File: config.mk
export PLATFORM = asap7
export DESIGN_NAME = coder_capture_ctrl
export DESIGN_NICKNAME = d
export VERILOG_FILES = /design/src/rtl/coder_capture_ctrl.sv
export SDC_FILE = /design/constraint.sdc
export NUM_CORES = 1
export LEC_CHECK = 0
export BUFFER_PORTS_ARGS = -buffer_cell BUFx2_ASAP7_75t_R
export CAP_MARGIN = 5
export CORE_UTILIZATION = 50
export CORNER = TC
export CTS_BUF_LIST = BUFx8_ASAP7_75t_R
export CTS_CLUSTER_SIZE = 25
export DETAILED_ROUTE_END_ITERATION = 7
export PLACE_DENSITY = 0.72
export SLEW_MARGIN = 25
export SYNTH_ARGS = -nofsm -noshare
export SYNTH_HDL_FRONTEND = slang
export SYNTH_SLANG_ARGS = --single-unit
File: constraint.sdc
# times in ps, capacitances in fF
create_clock -name sys_clk -period 400 [get_ports sys_clk]
set_input_delay 80 -clock sys_clk [delete_from_list [all_inputs] [get_ports sys_clk]]
set_output_delay 80 -clock sys_clk [all_outputs]
set_load 5 [all_outputs]
File: src/rtl/coder_capture_ctrl.sv
// Capture sequencer: arms on command, triggers on a programmable sample class code and packs
// 16 codes per 32-bit word onto a valid/ready stream. Optional trigger holdoff: CODER_HOLDOFF_EN.

module coder_vector #(
    parameter int unsigned     size   = 16,
    parameter logic [size-1:0] data_a = 16'habad,
    parameter logic [size-1:0] data_b = 16'hface
) (
    input  logic [size-1:0] data,
    output logic [1:0]      code
);
    always_comb begin
        if (data == '0)          code = 2'b00;
        else if (data == data_a) code = 2'b01;
        else if (data == data_b) code = 2'b10;
        else                     code = 2'b11;
    end
endmodule

module coder_capture_ctrl #(
    parameter int unsigned     size   = 16,
    parameter logic [size-1:0] data_a = 16'habad,
    parameter logic [size-1:0] data_b = 16'hface,
    parameter int unsigned     len_w  = 8
) (
    input  logic             sys_clk,
    input  logic             sys_rst_n,
    input  logic             arm,
    input  logic             abort,
    input  logic [1:0]       trig_code,
    input  logic [len_w-1:0] capture_len,
    input  logic             sample_stb,
    input  logic [size-1:0]  data,
    output logic [31:0]      out_data,
    output logic             out_valid,
    input  logic             out_ready,
    output logic             busy,
    output logic             done,
    output logic             overflow,
    output logic [1:0]       state
);
    typedef enum logic [1:0] {
        ST_IDLE    = 2'b00,
        ST_ARMED   = 2'b01,
        ST_CAPTURE = 2'b10,
        ST_DONE    = 2'b11
    } state_e;

    state_e           state_q, state_d;
    logic [1:0]       trig_q, trig_d;
    logic [len_w-1:0] len_q, len_d;
    logic [len_w-1:0] word_cnt_q, word_cnt_d, word_cnt_inc;
    logic [3:0]       slot_q, slot_d;
    logic [29:0]      pack_q, pack_d;
    logic [31:0]      out_data_q, out_data_d;
    logic             out_valid_q, out_valid_d;
    logic             overflow_q, overflow_d;
    logic [1:0]       code;
    logic             trig_hit;
    logic             arm_ok;

    coder_vector #(.size(size), .data_a(data_a), .data_b(data_b)) u_coder (
        .data (data),
        .code (code)
    );

    assign arm_ok       = arm && (state_q == ST_IDLE || state_q == ST_DONE);
    assign word_cnt_inc = word_cnt_q + len_w'(1);

`ifdef CODER_HOLDOFF_EN
    // Trigger only on the 4th consecutive matching strobe.
    logic [1:0] run_q, run_d;

    assign trig_hit = sample_stb && (code == trig_q) && (run_q == 2'd3);

    always_comb begin
        run_d = run_q;
        if (abort || arm_ok) begin
            run_d = 2'd0;
        end else if (state_q == ST_ARMED && sample_stb) begin
            if (code != trig_q || run_q == 2'd3) run_d = 2'd0;
            else                                  run_d = run_q + 2'd1;
        end
    end

    always_ff @(posedge sys_clk or negedge sys_rst_n) begin
        if (!sys_rst_n) run_q <= 2'd0;
        else            run_q <= run_d;
    end
`else
    assign trig_hit = sample_stb && (code == trig_q);
`endif

    always_comb begin
        state_d     = state_q;
        trig_d      = trig_q;
        len_d       = len_q;
        word_cnt_d  = word_cnt_q;
        slot_d      = slot_q;
        pack_d      = pack_q;
        out_data_d  = out_data_q;
        out_valid_d = out_valid_q;
        overflow_d  = overflow_q;

        if (out_valid_q && out_ready) out_valid_d = 1'b0;

        if (abort) begin
            state_d     = ST_IDLE;
            out_valid_d = 1'b0;
            slot_d      = 4'd0;
            word_cnt_d  = '0;
            overflow_d  = 1'b0;
        end else begin
            case (state_q)
                ST_IDLE, ST_DONE: begin
                    if (arm) begin
                        trig_d     = trig_code;
                        len_d      = capture_len;
                        slot_d     = 4'd0;
                        word_cnt_d = '0;
                        pack_d     = '0;
                        overflow_d = 1'b0;
                        state_d    = (capture_len == '0) ? ST_DONE : ST_ARMED;
                    end
                end
                ST_ARMED: begin
                    if (trig_hit) begin
                        pack_d[1:0] = code;
                        slot_d      = 4'd1;
                        state_d     = ST_CAPTURE;
                    end
                end
                ST_CAPTURE: begin
                    if (sample_stb) begin
                        slot_d = slot_q + 4'd1;
                        if (slot_q != 4'd15) begin
                            pack_d[{slot_q, 1'b0} +: 2] = code;
                        end else begin
                            // Slot 15 goes straight into the outgoing word.
                            if (!out_valid_q || out_ready) begin
                                out_data_d  = {code, pack_q};
                                out_valid_d = 1'b1;
                            end else begin
                                overflow_d = 1'b1;
                            end
                            word_cnt_d = word_cnt_inc;
                            if (word_cnt_inc == len_q) state_d = ST_DONE;
                        end
                    end
                end
                default: state_d = ST_IDLE;
            endcase
        end
    end

    always_ff @(posedge sys_clk or negedge sys_rst_n) begin
        if (!sys_rst_n) begin
            state_q     <= ST_IDLE;
            trig_q      <= 2'd0;
            len_q       <= '0;
            word_cnt_q  <= '0;
            slot_q      <= 4'd0;
            pack_q      <= '0;
            out_data_q  <= 32'd0;
            out_valid_q <= 1'b0;
            overflow_q  <= 1'b0;
        end else begin
            state_q     <= state_d;
            trig_q      <= trig_d;
            len_q       <= len_d;
            word_cnt_q  <= word_cnt_d;
            slot_q      <= slot_d;
            pack_q      <= pack_d;
            out_data_q  <= out_data_d;
            out_valid_q <= out_valid_d;
            overflow_q  <= overflow_d;
        end
    end

    assign out_data  = out_data_q;
    assign out_valid = out_valid_q;
    assign overflow  = overflow_q;
    assign state     = state_q;
    assign busy      = (state_q == ST_ARMED) || (state_q == ST_CAPTURE);
    assign done      = (state_q == ST_DONE) && !out_valid_q;
endmodule

Word-level counts from Yosys, hierarchy flattened. Index checks and enable logic that the tools add are counted.

Word-level logic and storage cells: 95. Bits in read-only memories: 0. Memories: 0. Output and inout port bits: 38. Bits in latches: 0. Memory bits (writable): 0. Register bits: 88. Input port bits: 32.

Bitwise gates (word level): 2. Equality and inequality tests: 18. Add/subtract/negate cells: 3. Shift operators: 2. Mux-type cells: 40. Divide/modulo/power cells: 0. Reductions and logical operators: 20. Order comparisons: 0. $mul: 0.

Operators by type and width (count): 2-to-1 mux 30 bit (3); one-hot mux 28 bit (2 select lines) (1); == test 16 bit, second input constant (2); 2-to-1 mux 8 bit (4); bitwise mux 30 bit (1); variable shift 2 x 7 -> 30 bit, first input constant (1); indexed part select 2 x 7 -> 30 bit (1); AND reduction 5 bit (5); 2-to-1 mux 2 bit (10); inequality test 3 bit, second input constant (6); logical NOT 16 bit (1); 2-to-1 mux 4 bit (4); one-hot mux 8 bit (2 select lines) (1); 2-to-1 mux 1 bit (12); one-hot mux 2 bit (3 select lines) (2); one-hot mux 4 bit (3 select lines) (1); adder 8 x 1 -> 8 bit, second input constant (1); == test 8 bit (1); logical NOT 8 bit (1); inequality test 2 bit, second input constant (4); negator 5 -> 7 bit (1); AND reduction 3 bit (2); adder 4 x 1 -> 4 bit, second input constant (1); == test 2 bit, second input constant (2); other kinds (13) (17).

Depth between registers and ports, before layout. Gate-level depths: netlist of the first run.

Depth after elaboration: 9. Depth in mapped cells: 9. Gate-level depth less buffers: 7.

Modules after synthesis. From an unflattened synthesis of the first run, not the netlist that was laid out.

Cells, all modules: 480. Area, all modules: 70.830 um^2.

Modules (own cells, without submodules): coder_capture_ctrl (seq. area each 33.359 um^2, area each 68.818 um^2, instances 1, cells an instance 465); coder_vector (seq. area each 0.000 um^2, area each 2.012 um^2, instances 1, cells an instance 15).

Worst setup path before layout of the first run. Ideal clock, no wire load.

Path kind: input to register. From: input data[9]. To: register pack_q[0]. Setup time: 27.5 ps. Arrival: 326.9 ps. Cell stages on the path: 7. Buffers on the path: 0. Slack: 45.6 ps. Data required time: 372.5 ps. Cell sequence: OR4x1 -> OR5x1 -> OR5x1 -> OAI21x1 -> AO31x2 -> AOI221x1 -> OAI22x1.

Cells in the longest elaborated chain, start to end: 9. Elaborated cells between the ends (all ways): 16. Classes of those cells: 4 x eq/ne; 1 x shift; 8 x mux; 3 x reduce/logical.

RTL lines: from (decl) (line 33) `input logic [size-1:0] data,`; == test 16 bit (line 15) `else if (data == data_b) code = 2'b10;`; 2-to-1 mux 1 bit (line 15); 2-to-1 mux 2 bit (line 14) `else if (data == data_a) code = 2'b01;`; 2-to-1 mux 2 bit * (line 13) `if (data == '0) code = 2'b00;`; indexed part select 2 x 7 -> 30 bit (line 137) `pack_d[{slot_q, 1'b0} +: 2] = code;`; bitwise mux 30 bit (line 137); 2-to-1 mux 30 bit (line 136) `if (slot_q != 4'd15) begin`; 2-to-1 mux 30 bit (line 134) `if (sample_stb) begin`; one-hot mux 2 bit (3 select lines) (line 114) `case (state_q)`; to (signal assigned) (line 173) `pack_q <= pack_d;`; to (decl) (line 54) `logic [29:0] pack_q, pack_d;`.

Every way passes the cells marked *; elsewhere a longest branch is shown, timed or not. The select of a mux whose other input is x is not followed. A chain may end at the register's enable or synchronous reset.

Worst setup path in the final report of the first run.
From: register state_q[0] (netlist: state[0]). To: output busy.

Cells in the longest elaborated chain, start to end: 2. Elaborated cells between the ends (all ways): 3. Classes of those cells: 2 x eq/ne; 1 x reduce/logical.

RTL lines: from (decl) (line 49) `state_e state_q, state_d;`; from (signal assigned) (line 168) `state_q <= state_d;`; == test 2 x 1 -> 1 bit or == test 2 bit (tied branches) (line 184) `assign busy = (state_q == ST_ARMED) || (state_q == ST_CAPTURE);`; logical OR 1 bit * (line 184); to (decl) (line 37) `output logic busy,`.

Every way passes the cells marked *; elsewhere a longest branch is shown, timed or not.

==> metrics.txt, run 1 <==
# TYPE chip_impl_metric gauge
chip_impl_info{name="final_cell_mix",value="DFFASRHQNx1_ASAP7_75t_R, TIEHIx1_ASAP7_75t_R, INVx1_ASAP7_75t_R"} 1
chip_impl_metric{name="cts.htree.levels",unit=""} 3
chip_impl_metric{name="finalCritPeriodShare",unit="%"} 87.46
chip_impl_metric{name="final_nets",unit=""} 671
chip_impl_info{name="reg2reg_capture_point",value="state[1]"} 1
chip_impl_metric{name="slew_violations",unit=""} 0
chip_impl_metric{name="die_footprint",unit="um^2"} 187.8
chip_impl_metric{name="post-route-drc-count",unit=""} 0
chip_impl_metric{name="core_area",unit="um^2"} 135.4
chip_impl_metric{name="number_of_cts_inserted_buffers",unit=""} 9
chip_impl_metric{name="grt_max_degree",unit=""} 46
chip_impl_info{name="worst_setup_path_start_kind",value="flip-flop"} 1
chip_impl_metric{name="dp.cells",unit=""} 714
chip_impl_info{name="min-delay-path-class",value="in -> async"} 1
chip_impl_metric{name="die_h",unit="um"} 13.70
chip_impl_metric{name="clock_sinks",unit=""} 88
chip_impl_metric{name="initial_utilization",unit="%"} 50.58
chip_impl_metric{name="worst_path_buffer_plus_inverter_count",unit=""} 3
chip_impl_metric{name="worst_ep_arrival_time",unit="ps"} 270
chip_impl_metric{name="synthSimpleGateAreaFrac",unit="%"} 16.09
chip_impl_metric{name="route.m3.wl",unit="um"} 628
chip_impl_metric{name="drv_cap",unit=""} 0
chip_impl_info{name="crit_end",value="busy"} 1
chip_impl_metric{name="cts-resized-gates",unit=""} 0
chip_impl_metric{name="grt.total_usage",unit="%"} 8.761
chip_impl_info{name="kind_of_cell_with_the_highest_combined_delay_on_the_critical_path",value="flip-flops"} 1
chip_impl_info{name="crit_path_end_kind",value="output port"} 1
chip_impl_metric{name="fp-row-count",unit=""} 43
chip_impl_metric{name="power.total",unit="W"} 0.0007151
chip_impl_metric{name="die_width",unit="um"} 13.70
chip_impl_metric{name="fin_hold_ws",unit="ps"} 34.76
chip_impl_info{name="tritoncts",value="done"} 1
chip_impl_metric{name="cts.repair_timing.setup_buffer_count",unit=""} 0
chip_impl_metric{name="proportion_of_synthesized_chip_area_in_sequential_cells",unit="%"} 48.70
chip_impl_info{name="cp_common_cell",value="INVx1_ASAP7_75t_R"} 1
chip_impl_metric{name="postSynthCellCount",unit=""} 489
chip_impl_info{name="critical_path.slowest_cell",value="DFFASRHQNx1_ASAP7_75t_R"} 1
chip_impl_metric{name="num_antenna_cells",unit=""} 0
chip_impl_metric{name="clk_transition_reported_paths",unit="ps"} 18
chip_impl_info{name="status",value="complete, no violations"} 1
chip_impl_metric{name="layout_min_cycle_time",unit="ps"} 349.8
chip_impl_info{name="yosys_most_used_dff",value="DFFASRHQNx1_ASAP7_75t_R"} 1
chip_impl_info{name="cts_root_buffer",value="BUFx8_ASAP7_75t_R"} 1
chip_impl_metric{name="ctsHoldBuffers",unit=""} 0
chip_impl_metric{name="crit_cells",unit=""} 5
chip_impl_metric{name="seq_area",unit="um^2"} 33.36
chip_impl_metric{name="area_of_the_multi_input_gates",unit="um^2"} 29.35
chip_impl_metric{name="seqPwrFrac",unit="%"} 34.3
chip_impl_metric{name="wirelength",unit="mm"} 1.291
chip_impl_metric{name="total_count_of_hold_check_failures_in_the_final_report",unit=""} 0
chip_impl_metric{name="yosys.area_share.xor_xnor",unit="%"} 1.873
chip_impl_metric{name="ir_worst_vdd",unit="uV"} 2765
chip_impl_metric{name="post_route_cells_drive_above_1_share",unit="%"} 27.02
chip_impl_metric{name="dr_wl_m4",unit="um"} 117
chip_impl_info{name="yosys-top-cells-area",value="DFFASRHQNx1_ASAP7_75t_R, AO21x1_ASAP7_75t_R, OA21x2_ASAP7_75t_R"} 1
chip_impl_metric{name="setup_ws",unit="ps"} 50.18
chip_impl_metric{name="placement.io_buffers",unit=""} 69
chip_impl_metric{name="firstDrtPassIters",unit=""} 4
chip_impl_info{name="grt_setup_unrepaired",value="no"} 1
chip_impl_metric{name="via_count_of_the_first_global_routing_pass",unit=""} 4741
chip_impl_metric{name="max_slew_margin",unit="%"} 52.86
chip_impl_metric{name="fin_cells",unit=""} 730
chip_impl_metric{name="detail_route.vias_per_cell",unit=""} 6.758
chip_impl_metric{name="required_arrival_time_at_the_worst_endpoint",unit="ps"} 320
chip_impl_metric{name="worst_case_register_to_register_setup_slack",unit="ps"} 58
chip_impl_metric{name="power-per-cell-area",unit="nW/um^2"} 8819
chip_impl_metric{name="pin_count",unit=""} 70
chip_impl_metric{name="timing.final.setup_violations",unit=""} 0
chip_impl_metric{name="clkLatencyLatePin",unit="ps"} 55
chip_impl_metric{name="synth.ff_latch_count",unit=""} 88
chip_impl_metric{name="synth_fa_ha_area_share",unit="%"} 0
chip_impl_info{name="cp_cell_sequence",value="INVx1 > NAND2x1 > AND2x2 > INVx1 > BUFx2"} 1
chip_impl_metric{name="synth_area_per_cell",unit="um^2"} 0.1401
chip_impl_info{name="worst-setup-path-type",value="reg -> out"} 1
chip_impl_metric{name="global_placer_s_final_weighted_congestion",unit=""} 0.5455
chip_impl_metric{name="grt_pass1_wl",unit="mm"} 2.183
chip_impl_metric{name="area.growth.synth_to_final",unit="%"} 18.39
chip_impl_metric{name="synthesis.area",unit="um^2"} 68.50
chip_impl_metric{name="p_int",unit="W"} 0.0004331
chip_impl_metric{name="r2r.worst_path.cells",unit=""} 7
chip_impl_metric{name="critical_path.max_fanout",unit=""} 7
chip_impl_metric{name="grt_overflow_total",unit=""} 0
chip_impl_metric{name="max_stage_delay",unit="ps"} 78
chip_impl_metric{name="synth.distinct_cells",unit=""} 31
chip_impl_metric{name="synthesized_area_fraction_occupied_by_ao_oa_aoi_and_oai_cells",unit="%"} 24.88
chip_impl_info{name="crit_start",value="state[0]"} 1
chip_impl_metric{name="netSwitchingPower",unit="W"} 0.0002820
chip_impl_metric{name="clock_path_buffers",unit=""} 2
chip_impl_metric{name="final.setup.tns",unit="ps"} 0
chip_impl_metric{name="drt-wirelength-per-cell",unit="um"} 1.768
chip_impl_metric{name="maxClockFrequency",unit="GHz"} 2.859
chip_impl_metric{name="drt_first_iter_violations",unit=""} 124
chip_impl_info{name="dominant_combinational_cell_family_by_area_after_synthesis",value="compound AO/OA/AOI/OAI gates"} 1
chip_impl_metric{name="worst-slew-pin-transition",unit="ps"} 150.8
chip_impl_metric{name="clockPowerShare",unit="%"} 26.5
chip_impl_metric{name="power.share.switching",unit="%"} 39.43
chip_impl_info{name="highest_layer",value="M5"} 1
chip_impl_metric{name="dp_wirelength",unit="um"} 953.7
chip_impl_metric{name="combinationalPowerShare",unit="%"} 39.2
chip_impl_metric{name="p_leak",unit="nW"} 60.25
chip_impl_metric{name="preCtsSetupSlack",unit="ps"} 16.22
chip_impl_metric{name="yosys_warnings",unit=""} 1
chip_impl_metric{name="skew",unit="ps"} 3.097
chip_impl_metric{name="layout_fillers",unit=""} 721
chip_impl_info{name="timing.rr.start",value="state[1]"} 1
chip_impl_metric{name="ant_nets",unit=""} 0
chip_impl_metric{name="wl_m2",unit="um"} 508
chip_impl_metric{name="route.vias.total",unit=""} 4933
chip_impl_metric{name="synthDominantCellAreaShare",unit="%"} 48.70
chip_impl_metric{name="synthArstFlopShare",unit="%"} 100.0
chip_impl_info{name="synth_largest_area_cell",value="DFFASRHQNx1_ASAP7_75t_R"} 1
## flip-flops by register name (all words and copies together), names as in the netlist
signal      flops
len_q           8
out_data       32
out_valid       1
overflow        1
pack_q         30
slot_q          4
state           2
trig_q          2
word_cnt_q      8
## metal layers
metal / vias to the layer above / GRT usage, %
M1: 1877 / -
M2: 2774 / 19.68
M3: 243 / 17.40
M4: 39 / 2.893
M5: 0 / 3.041
M6: 0 / 0
M7: - / 0
## worst min-delay path by stage
stage	start	endpoint	slack [ps]	cells past startpoint
6_report	sys_rst_n	len_q[2]	35	1
5_1_grt	sys_rst_n	len_q[0]	37	1
4_1_cts	abort	out_valid	41	2
3_5_place_dp	pack_q[14]	pack_q[14]	58	1
3_3_place_gp	pack_q[14]	pack_q[14]	58	1
2_1_floorplan	pack_q[0]	pack_q[0]	55	1
## cell type report
class | instances | area share [%]
tie | 88 | 4.746
timing repair buffer | 79 | 7.443
clock inverter | 6 | 0.6472
sequential | 88 | 41.14
tap | 86 | 3.092
inverter | 85 | 4.585
multi-input combinational | 288 | 36.19
clock buffer | 10 | 2.157
## Yosys cell counts, types with 3 or more instances
library cell,count
AND4x1_ASAP7_75t_R,6
NOR3x1_ASAP7_75t_R,4
NOR2x1_ASAP7_75t_R,16
BUFx3_ASAP7_75t_R,4
OR3x1_ASAP7_75t_R,8
AO21x1_ASAP7_75t_R,65
AOI21x1_ASAP7_75t_R,8
AND3x1_ASAP7_75t_R,28
XNOR2x2_ASAP7_75t_R,8
OR4x1_ASAP7_75t_R,4
DFFASRHQNx1_ASAP7_75t_R,88
INVx1_ASAP7_75t_R,85
NAND2x1_ASAP7_75t_R,21
BUFx2_ASAP7_75t_R,23
OAI22x1_ASAP7_75t_R,7
OA21x2_ASAP7_75t_R,37
OR5x1_ASAP7_75t_R,4
AND2x2_ASAP7_75t_R,20
OA211x2_ASAP7_75t_R,3
OAI21x1_ASAP7_75t_R,9
AO32x1_ASAP7_75t_R,26
OR2x2_ASAP7_75t_R,6
## worst reg2reg max path, delay by kind of cell (launching register included)
kind | cells | stage delay (ps)
compound gates | 4 | 123
buf+inv | 1 | 42
flops | 1 | 76
simple gates | 2 | 86
## power by group through the flow
| stage | clock (W) | combinational [W] | sequential, W |
|---|---|---|---|
| floorplan | 0 | 0.000246 | 0.000242 |
| global placement | 0 | 0.000275 | 0.000249 |
| detailed placement | 0 | 0.000279 | 0.000249 |
| CTS | 0.000191 | 0.000280 | 0.000245 |
| global route | 0.000199 | 0.000295 | 0.000247 |
| finish | 0.000189 | 0.000281 | 0.000245 |
## stage by stage
step	cell area, um^2	util, %
floorplan	72.30	-
global placement	78.82	58.20
detailed placement	78.82	58.20
CTS	81.09	59.88
global route	81.09	59.88
finish	81.09	59.88
## kinds of logic (layout without fill, tap and decap cells)
family                    Yosys count  count (layout)
DFF                                88              88
xor gates and xnor gates            8               8
buffers and inverters             112             180
AOI/OAI and AO/OA                 161             161
other                               1              88
and+or+nand+nor                   119             119
(Power assumes the default switching activity.)
==> inputs of run 2 (changes only) <==
CORE_MARGIN = 0.5   (was not set)
RECOVER_POWER = 25   (was not set)
REMOVE_ABC_BUFFERS = 1   (was not set)
==> metrics.txt, run 2 (synthesized netlist as in run 1, its figures left out) <==
# TYPE chip_impl_metric gauge
chip_impl_metric{name="grt_overflow_total",unit=""} 0
chip_impl_metric{name="finalCritPeriodShare",unit="%"} 87.12
chip_impl_metric{name="global_placer_s_final_weighted_congestion",unit=""} 0.5484
chip_impl_metric{name="detail_route.vias_per_cell",unit=""} 6.607
chip_impl_info{name="grt-busiest-layer",value="M2"} 1
chip_impl_metric{name="max_stage_delay",unit="ps"} 77
chip_impl_metric{name="die_footprint",unit="um^2"} 161.4
chip_impl_metric{name="worstHoldPathCells",unit=""} 2
chip_impl_metric{name="die_h",unit="um"} 12.70
chip_impl_metric{name="area.growth.synth_to_final",unit="%"} 18.48
chip_impl_metric{name="drv_cap",unit=""} 0
chip_impl_metric{name="die_width",unit="um"} 12.70
chip_impl_metric{name="firstDrtPassIters",unit=""} 3
chip_impl_metric{name="ir_worst_vdd",unit="uV"} 2591
chip_impl_metric{name="core_area",unit="um^2"} 135.4
chip_impl_info{name="status",value="complete, no violations"} 1
chip_impl_metric{name="largest_register_ff_count",unit=""} 32
chip_impl_metric{name="initial_utilization",unit="%"} 50.58
chip_impl_metric{name="slew_violations",unit=""} 0
chip_impl_info{name="cp_common_cell",value="INVx1_ASAP7_75t_R"} 1
chip_impl_metric{name="drt-wirelength-per-cell",unit="um"} 1.646
chip_impl_metric{name="grt_m4_usage",unit="%"} 2.657
chip_impl_metric{name="timing.final.setup_violations",unit=""} 0
chip_impl_info{name="min-delay-path-class",value="in -> reg"} 1
chip_impl_info{name="worst_setup_path_start_kind",value="flip-flop"} 1
chip_impl_metric{name="max_slew_margin",unit="%"} 37.27
chip_impl_info{name="final_cell_mix",value="DFFASRHQNx1_ASAP7_75t_R, TIEHIx1_ASAP7_75t_R, INVx1_ASAP7_75t_R"} 1
chip_impl_metric{name="cts-resized-gates",unit=""} 0
chip_impl_info{name="grt_setup_unrepaired",value="no"} 1
chip_impl_metric{name="maxClockFrequency",unit="GHz"} 2.870
chip_impl_metric{name="grt_use_m2",unit="%"} 21.83
chip_impl_metric{name="drt_first_iter_violations",unit=""} 117
chip_impl_metric{name="post_route_cells_drive_above_1_share",unit="%"} 27.09
chip_impl_metric{name="ant_nets",unit=""} 0
chip_impl_metric{name="cts.htree.levels",unit=""} 3
chip_impl_metric{name="r2r.worst_path.cells",unit=""} 7
chip_impl_metric{name="critical_path.max_fanout",unit=""} 7
chip_impl_metric{name="via_count_of_the_first_global_routing_pass",unit=""} 4602
chip_impl_info{name="cp_cell_sequence",value="INVx1 > NAND2x1 > AND2x2 > INVx1 > BUFx2"} 1
chip_impl_metric{name="layout_min_cycle_time",unit="ps"} 348.5
chip_impl_metric{name="pin_count",unit=""} 70
chip_impl_metric{name="total_count_of_hold_check_failures_in_the_final_report",unit=""} 0
chip_impl_metric{name="final_nets",unit=""} 673
chip_impl_metric{name="worst_ep_arrival_time",unit="ps"} 268
chip_impl_metric{name="power.total",unit="W"} 0.0007145
chip_impl_metric{name="final.setup.tns",unit="ps"} 0
chip_impl_metric{name="clock_path_buffers",unit=""} 2
chip_impl_metric{name="p_leak",unit="nW"} 60.21
chip_impl_metric{name="skew",unit="ps"} 3.146
chip_impl_metric{name="required_arrival_time_at_the_worst_endpoint",unit="ps"} 320
chip_impl_info{name="cts_root_buffer",value="BUFx8_ASAP7_75t_R"} 1
chip_impl_metric{name="clock_sinks",unit=""} 88
chip_impl_metric{name="worst-slew-pin-transition",unit="ps"} 200.8
chip_impl_metric{name="grt.total_usage",unit="%"} 9.598
chip_impl_info{name="crit_path_end_kind",value="output port"} 1
chip_impl_metric{name="route.vias.total",unit=""} 4836
chip_impl_metric{name="dp_wirelength",unit="um"} 887.6
chip_impl_metric{name="clkLatencyLatePin",unit="ps"} 55
chip_impl_metric{name="num_antenna_cells",unit=""} 0
chip_impl_metric{name="placement.io_buffers",unit=""} 69
chip_impl_metric{name="ctsHoldBuffers",unit=""} 0
chip_impl_metric{name="globalRoutem3Util",unit="%"} 19.45
chip_impl_metric{name="final_util",unit="%"} 59.93
chip_impl_metric{name="fin_hold_ws",unit="ps"} 42.12
chip_impl_metric{name="clk_transition_reported_paths",unit="ps"} 18
chip_impl_metric{name="fp-row-count",unit=""} 43
chip_impl_info{name="worst-setup-path-type",value="reg -> out"} 1
chip_impl_metric{name="grt_max_degree",unit=""} 46
chip_impl_metric{name="grt_pass1_wl",unit="mm"} 2.021
chip_impl_metric{name="number_of_cts_inserted_buffers",unit=""} 9
chip_impl_metric{name="post-route-drc-count",unit=""} 0
chip_impl_metric{name="wirelength",unit="mm"} 1.205
chip_impl_metric{name="cts.repair_timing.setup_buffer_count",unit=""} 0
chip_impl_info{name="tritoncts",value="done"} 1
chip_impl_metric{name="power-per-cell-area",unit="nW/um^2"} 8805
chip_impl_info{name="critical_path.slowest_cell",value="DFFASRHQNx1_ASAP7_75t_R"} 1
run 2: critical path, delay by kind of cell (launching register included):
kind | cells | cell delay, ps
buffers and inverters | 3 | 78
flip-flops | 1 | 77
AND/OR/NAND/NOR | 2 | 57
run 2: path summary, 6_finish.rpt:
path / start / to / slack (ps)
max: state[0] / busy / 52
min: abort / out_valid / 42
max reg2reg: state[1] / out_data[16] / 55
min reg2reg: pack_q[14] / pack_q[14] / 57
max in group asynchronous: sys_rst_n / trig_q[1] / 185
min in group asynchronous: sys_rst_n / out_data[16] / 57
run 2: cell type report:
type                            count  area (um^2)
Clock buffer                       11        1.925
Clock inverter                      5       0.3791
Fill cell                         763        54.27
Inverter                           85        3.718
Multi-Input combinational cell    288        29.35
Sequential cell                    88        33.36
Tap cell                           86        2.508
Tie cell                           88        3.849
Timing Repair Buffer               81        6.065
run 2: report_power, final:
part	switching (W)	internal (W)	total, W
Combinational	0.000150	0.000130	0.000279
Sequential	0.0000321	0.000213	0.000245
Clock	0.0000916	0.0000983	0.000190
Total	0.000273	0.000441	0.000715
run 2: per-layer routing:
| layer | wire length [um] | vias to the layer above | part of all wire [%] |
|---|---|---|---|
| M6 | 0 | 0 | 0 |
| M1 | - | 1881 | - |
| M2 | 467 | 2682 | 39 |
| M3 | 618 | 233 | 51 |
| M4 | 85 | 40 | 7.1 |
| M7 | 0 | - | 0 |
| M5 | 34 | 0 | 2.8 |
run 2: through the flow:
| stage | instance area (um^2) | cells | worst slack, ps |
|---|---|---|---|
| 2_1_floorplan | 70.28 | 549 | -58.15 |
| 3_3_place_gp | 78.94 | 716 | 18.36 |
| 3_5_place_dp | 78.94 | 716 | 15.35 |
| 4_1_cts | 81.24 | 732 | 52.47 |
| 5_1_grt | 81.15 | 732 | 40.15 |
| 6_report | 81.15 | 732 | 51.51 |
